### config.mk
export PLATFORM = ihp-sg13g2
export DESIGN_NAME = seq_divider
export DESIGN_NICKNAME = d
export VERILOG_FILES = /design/src/rtl/seq_divider.sv
export SDC_FILE = /design/constraint.sdc
export NUM_CORES = 1
export LEC_CHECK = 0
export ABC_AREA = 1
export BUFFER_PORTS_ARGS = -buffer_cell sg13g2_buf_2
export CAP_MARGIN = 30
export CORE_ASPECT_RATIO = 1.5
export CORE_MARGIN = 35
export CORE_UTILIZATION = 58
export CTS_BUF_LIST = sg13g2_buf_16
export CTS_CLUSTER_SIZE = 4
export DETAILED_ROUTE_END_ITERATION = 16
export PLACE_DENSITY = 0.88
export SYNTH_ARGS = -nofsm -noshare
export SYNTH_HDL_FRONTEND = slang
export SYNTH_SLANG_ARGS = --single-unit
export TNS_END_PERCENT = 1
### constraint.sdc
create_clock -name clk -period 3.13 [get_ports clk]
set_clock_uncertainty 0.1 [all_clocks]
set_input_delay 0.313 -clock clk [delete_from_list [all_inputs] [get_ports clk]]
set_output_delay 0.313 -clock clk [all_outputs]
set_load 0.02 [all_outputs]
### src/rtl/seq_divider.sv
// Sequential restoring divider, one quotient bit per cycle, WIDTH-bit operands.
// Define SIGNED_DIV_EN to add the is_signed port for two's-complement division.
module seq_divider #(
  parameter int WIDTH = 32
) (
  input  logic             clk,
  input  logic             rst_n,
  input  logic             start,
  input  logic [WIDTH-1:0] a,
  input  logic [WIDTH-1:0] b,
`ifdef SIGNED_DIV_EN
  input  logic             is_signed,
`endif
  output logic             busy,
  output logic             done,
  output logic [WIDTH-1:0] quotient,
  output logic [WIDTH-1:0] remainder,
  output logic             div_by_zero
);

  localparam int CW = $clog2(WIDTH + 1);

  typedef enum logic [1:0] {
    IDLE,
    RUN,
    DONE
  } state_e;

  state_e state_q, state_d;
  logic [CW-1:0] cnt_q, cnt_d;
  logic [WIDTH-1:0] rem_q, rem_d;
  logic [WIDTH-1:0] quo_q, quo_d;
  logic [WIDTH-1:0] div_q, div_d;
  logic [WIDTH-1:0] q_out_q, q_out_d;
  logic [WIDTH-1:0] r_out_q, r_out_d;
  logic qneg_q, qneg_d;
  logic rneg_q, rneg_d;
  logic dz_q, dz_d;
  logic busy_q, busy_d;
  logic done_q, done_d;

  logic sgn, sa, sb;
  logic [WIDTH-1:0] mag_a, mag_b;
  logic [WIDTH:0] shifted;
  logic [WIDTH-1:0] diff;
  logic borrow;

`ifdef SIGNED_DIV_EN
  assign sgn = is_signed;
`else
  assign sgn = 1'b0;
`endif

  // Divide magnitudes; signs are reapplied in the DONE cycle.
  assign sa    = sgn & a[WIDTH-1];
  assign sb    = sgn & b[WIDTH-1];
  assign mag_a = sa ? -a : a;
  assign mag_b = sb ? -b : b;

  // WIDTH+1-bit trial subtract; low bits suffice when there is no borrow.
  assign shifted = {rem_q, quo_q[WIDTH-1]};
  assign borrow  = shifted < {1'b0, div_q};
  assign diff    = shifted[WIDTH-1:0] - div_q;

  always_comb begin
    state_d = state_q;
    cnt_d   = cnt_q;
    rem_d   = rem_q;
    quo_d   = quo_q;
    div_d   = div_q;
    q_out_d = q_out_q;
    r_out_d = r_out_q;
    qneg_d  = qneg_q;
    rneg_d  = rneg_q;
    dz_d    = dz_q;
    busy_d  = (state_q == RUN);
    done_d  = (state_q == DONE);
    unique case (state_q)
      IDLE: begin
        if (start) begin
          cnt_d = '0;
          div_d = mag_b;
          if (b == '0) begin
            dz_d    = 1'b1;
            quo_d   = '1;
            rem_d   = a;
            qneg_d  = 1'b0;
            rneg_d  = 1'b0;
            state_d = DONE;
          end else begin
            dz_d    = 1'b0;
            quo_d   = mag_a;
            rem_d   = '0;
            qneg_d  = sa ^ sb;
            rneg_d  = sa;
            state_d = RUN;
          end
        end
      end
      RUN: begin
        rem_d = borrow ? shifted[WIDTH-1:0] : diff;
        quo_d = {quo_q[WIDTH-2:0], ~borrow};
        cnt_d = cnt_q + CW'(1);
        if (cnt_q == CW'(WIDTH - 1)) begin
          state_d = DONE;
        end
      end
      DONE: begin
        q_out_d = qneg_q ? -quo_q : quo_q;
        r_out_d = rneg_q ? -rem_q : rem_q;
        state_d = IDLE;
      end
      default: begin
        state_d = IDLE;
      end
    endcase
  end

  always_ff @(posedge clk) begin
    if (!rst_n) begin
      state_q <= IDLE;
      cnt_q   <= '0;
      rem_q   <= '0;
      quo_q   <= '0;
      div_q   <= '0;
      q_out_q <= '0;
      r_out_q <= '0;
      qneg_q  <= 1'b0;
      rneg_q  <= 1'b0;
      dz_q    <= 1'b0;
      busy_q  <= 1'b0;
      done_q  <= 1'b0;
    end else begin
      state_q <= state_d;
      cnt_q   <= cnt_d;
      rem_q   <= rem_d;
      quo_q   <= quo_d;
      div_q   <= div_d;
      q_out_q <= q_out_d;
      r_out_q <= r_out_d;
      qneg_q  <= qneg_d;
      rneg_q  <= rneg_d;
      dz_q    <= dz_d;
      busy_q  <= busy_d;
      done_q  <= done_d;
    end
  end

  assign busy        = busy_q;
  assign done        = done_q;
  assign quotient    = q_out_q;
  assign remainder   = r_out_q;
  assign div_by_zero = dz_q;

endmodule

==> impl_metrics.env <==
export IMPL_result_of_the_run="finished with violations"
export IMPL_violations="max-fanout violations, negative setup slack"
export IMPL_yosysTopAreaCellShare_pct=49.1
export IMPL_metal3WireLength_um=22100
export IMPL_reg2reg_setup_slack_ps=-760
export IMPL_wire_length_on_metal4_um=12700
export IMPL_detail_route_iter0_violations=1554
export IMPL_syn2layout_area_growth_pct=40.5
export IMPL_cts_root_to_sink_buffers=3
export IMPL_setup_viol_count_final=33
export IMPL_crit_fanout=8
export IMPL_finalWirelength_um=59800
export IMPL_yosys_warnings=1
export IMPL_power_density_mw_per_mm2=352
export IMPL_dieArea_sq_mm=0.0588
export IMPL_globalRouteOverflowTotal=0
export IMPL_vias_per_cell=6.89
export IMPL_cts_reportedPaths_clkPinSlew_ps=30
export IMPL_antennaDiodeCount=0
export IMPL_core_sq_mm=0.0285
export IMPL_worst_path_max_delay_cell="dfrbpq_2"
export IMPL_cts_tree="built"
export IMPL_worstSetupEndpointType="register"
export IMPL_synth_top_cell_by_area="dfrbpq_1"
export IMPL_wl_metal2_um=24600
export IMPL_die_height_um=280
export IMPL_netlist_top_cells_area="dfrbpq_1 49%, a21oi_1 13%, o21ai_1 7.4%"
export IMPL_final_design_area_no_fill_sq_mm=0.0240
export IMPL_synth_distinct_cells=29
export IMPL_hold_path_class="in2reg"
export IMPL_top_level_ports=134
export IMPL_grt_util_all_layers_pct=11.8
export IMPL_worst_endpoint_required_ps=3180
export IMPL_start_util_pct=59.8
export IMPL_max_slew_headroom_pct=82.5
export IMPL_critPathMostFrequentCell="nand2_2"
export IMPL_ys_seq_area_share_pct=49.1
export IMPL_netlist_instances=1163
export IMPL_finalSetupTns_ps=-20800
export IMPL_time_the_worst_path_needs_with_i_o_delays_and_setup_ps=3890
export IMPL_largest_net_degree_at_the_start_of_global_routing=17
export IMPL_report_power_total_mw=8.44
export IMPL_cp_arrival_ps=3940
export IMPL_post_synth_instance_area_sq_mm=0.0171
export IMPL_number_of_rows_in_the_core_area=54
export IMPL_fmax_mhz=257
export IMPL_postRouteAntennaNets=0
export IMPL_rsz0062_at_grt="true"
export IMPL_cts_buffers_inserted=49
export IMPL_worstMarginPinSlew_ps=439
export IMPL_buffer_cell_driving_the_clock_tree_root="buf_16"
export IMPL_static_leakage_power_nw=519
export IMPL_vias_in_the_first_global_route=10755
export IMPL_drt_first_pass_iters=5
export IMPL_routed_via_count=12281
export IMPL_cts_htree_levels=5
export IMPL_global_placement_routability_congestion=0.523
export IMPL_fanout_violations=1
export IMPL_timing_critical_path_slowest_cell_delay_ps=210
export IMPL_wl_per_cell_um=33.5
export IMPL_worstSetupStartpointType="register"
export IMPL_number_of_nets_in_the_final_layout=1841
export IMPL_number_of_endpoints_with_negative_hold_slack_in_the_final_report=0
export IMPL_drive_above_1_share_pct=17.0
export IMPL_cts_hold_fix_buffers=0
export IMPL_place_ws_ps=-53.5
export IMPL_io_buffers=133
export IMPL_worst_skew_pair_late_latency_ps=300
export IMPL_max_vdd_ir_drop_v=0.00829
export IMPL_syn_avg_cell_area_sq_um=14.7
export IMPL_postSynthRegisterBits=171
export IMPL_cts_sinks=171
export IMPL_max_cap_violations=0
export IMPL_detail_route_drc_violations=0
export IMPL_dp_hpwl_um=31400
export IMPL_finalWorstSetupSlack_ps=-755
export IMPL_grt_first_pass_wirelength_um=79500
export IMPL_floorplan_tapcells=0
export IMPL_x_dimension_of_the_die_um=210
export IMPL_antenna_found_initial=0
export IMPL_timing_setup_critical_path_class="reg2reg"
export IMPL_timing_final_max_slew_violations=0
export IMPL_placement_stage_cell_area_sq_mm=0.0196
export IMPL_finalCritPeriodShare_pct=124
-- metal layers --
layer   global-route usage (%)  share of wire, %  up-vias
Metal1                       -                 -     5126
Metal2                    29.7                41     5552
Metal3                    15.4                37     1489
Metal4                    4.44                21      114
Metal5                       0              0.66        -
-- state kept, by name, summed over array words and instances (netlist names) --
signal and flops:
busy 1, cnt_q 6, div_by_zero 1, div_q 32
done 1, quo_q 32, quotient 32, rem_q 32
remainder 32, state_q 2
-- stage by stage --
| step | hold slack, ps | util (%) | cells |
|---|---|---|---|
| floorplan | 164 | - | 1333 |
| global placement | 174 | 68.9 | 1500 |
| detailed placement | 182 | 68.9 | 1500 |
| CTS | 69.2 | 82.0 | 1740 |
| global route | 67.0 | 84.0 | 1783 |
| finish | 95.8 | 84.0 | 1783 |
-- power by group --
part	switching (mW)	internal, mW	total, mW
registers	0.103	3.19	3.29
clock network	0.945	2.28	3.22
logic	1.14	0.784	1.93
total	2.19	6.25	8.44
-- cells in the mapped netlist (all sizes together) --
cell type  count
buf           85
inv          146
xnor2         22
a21o           2
nand4          3
tiehi          1
a22oi         11
nand3         27
nor4           8
nor3          30
a221oi        31
dfrbpq       171
o21ai        140
nor2          74
nand3b         1
xor2           7
a21oi        254
nand2        118
nor2b         11
nand2b        21
-- cells by family (layout without fill, tap and decap cells) --
logic type                after synthesis  count (layout)  synth area share [%]
xor gates and xnor gates               29              29                  2.47
AOI/OAI and AO/OA                     438             438                  24.5
DFF                                   171             171                  49.1
other                                   1             171                0.0426
and+or+nand+nor                       293             293                  14.5
buffers and inverters                 231             681                  9.36
-- worst max-delay path: cells and delay by family, from the launching register on --
family,cells,cell delay (ps)
compound gates,6,640
buf+inv,4,310
flops,1,210
simple gates,30,2470
-- layout make-up --
type / instances / area, sq um
Multi-Input combinational cell: 760 / 7250
Sequential cell: 171 / 8390
Clock inverter: 11 / 59.9
Inverter: 146 / 811
Timing Repair Buffer: 475 / 3990
Fill cell: 867 / 4550
Tie cell: 171 / 1240
Clock buffer: 49 / 2220
-- layout by cell type, fill, tap and decap left out, drive strengths merged, types with 21 or more instances in the layout --
master  synthesis  routed
a21oi         254     254
a221oi         31      31
buf            85     524
dfrbpq        171     171
inv           146     157
nand2         118     118
nand2b         21      21
nand3          27      27
nor2           74      74
nor3           30      30
o21ai         140     140
tiehi           1     171
xnor2          22      22
-- path summary, 6_finish.rpt --
check	from	to	cells after the start
setup reg to reg	rem_q[0]	rem_q[19]	40
hold reg to reg	quo_q[10]	quotient[10]	2
setup / recovery	rem_q[0]	rem_q[19]	40
hold / removal	b[28]	div_q[28]	3
-- timing repair --
action                     4_1_cts  5_1_grt
pin swaps                       11       15
setup buffers                  186       65
setup endpoints to repair       33       33
resized for setup               29       50
(Power assumes the default switching activity.)
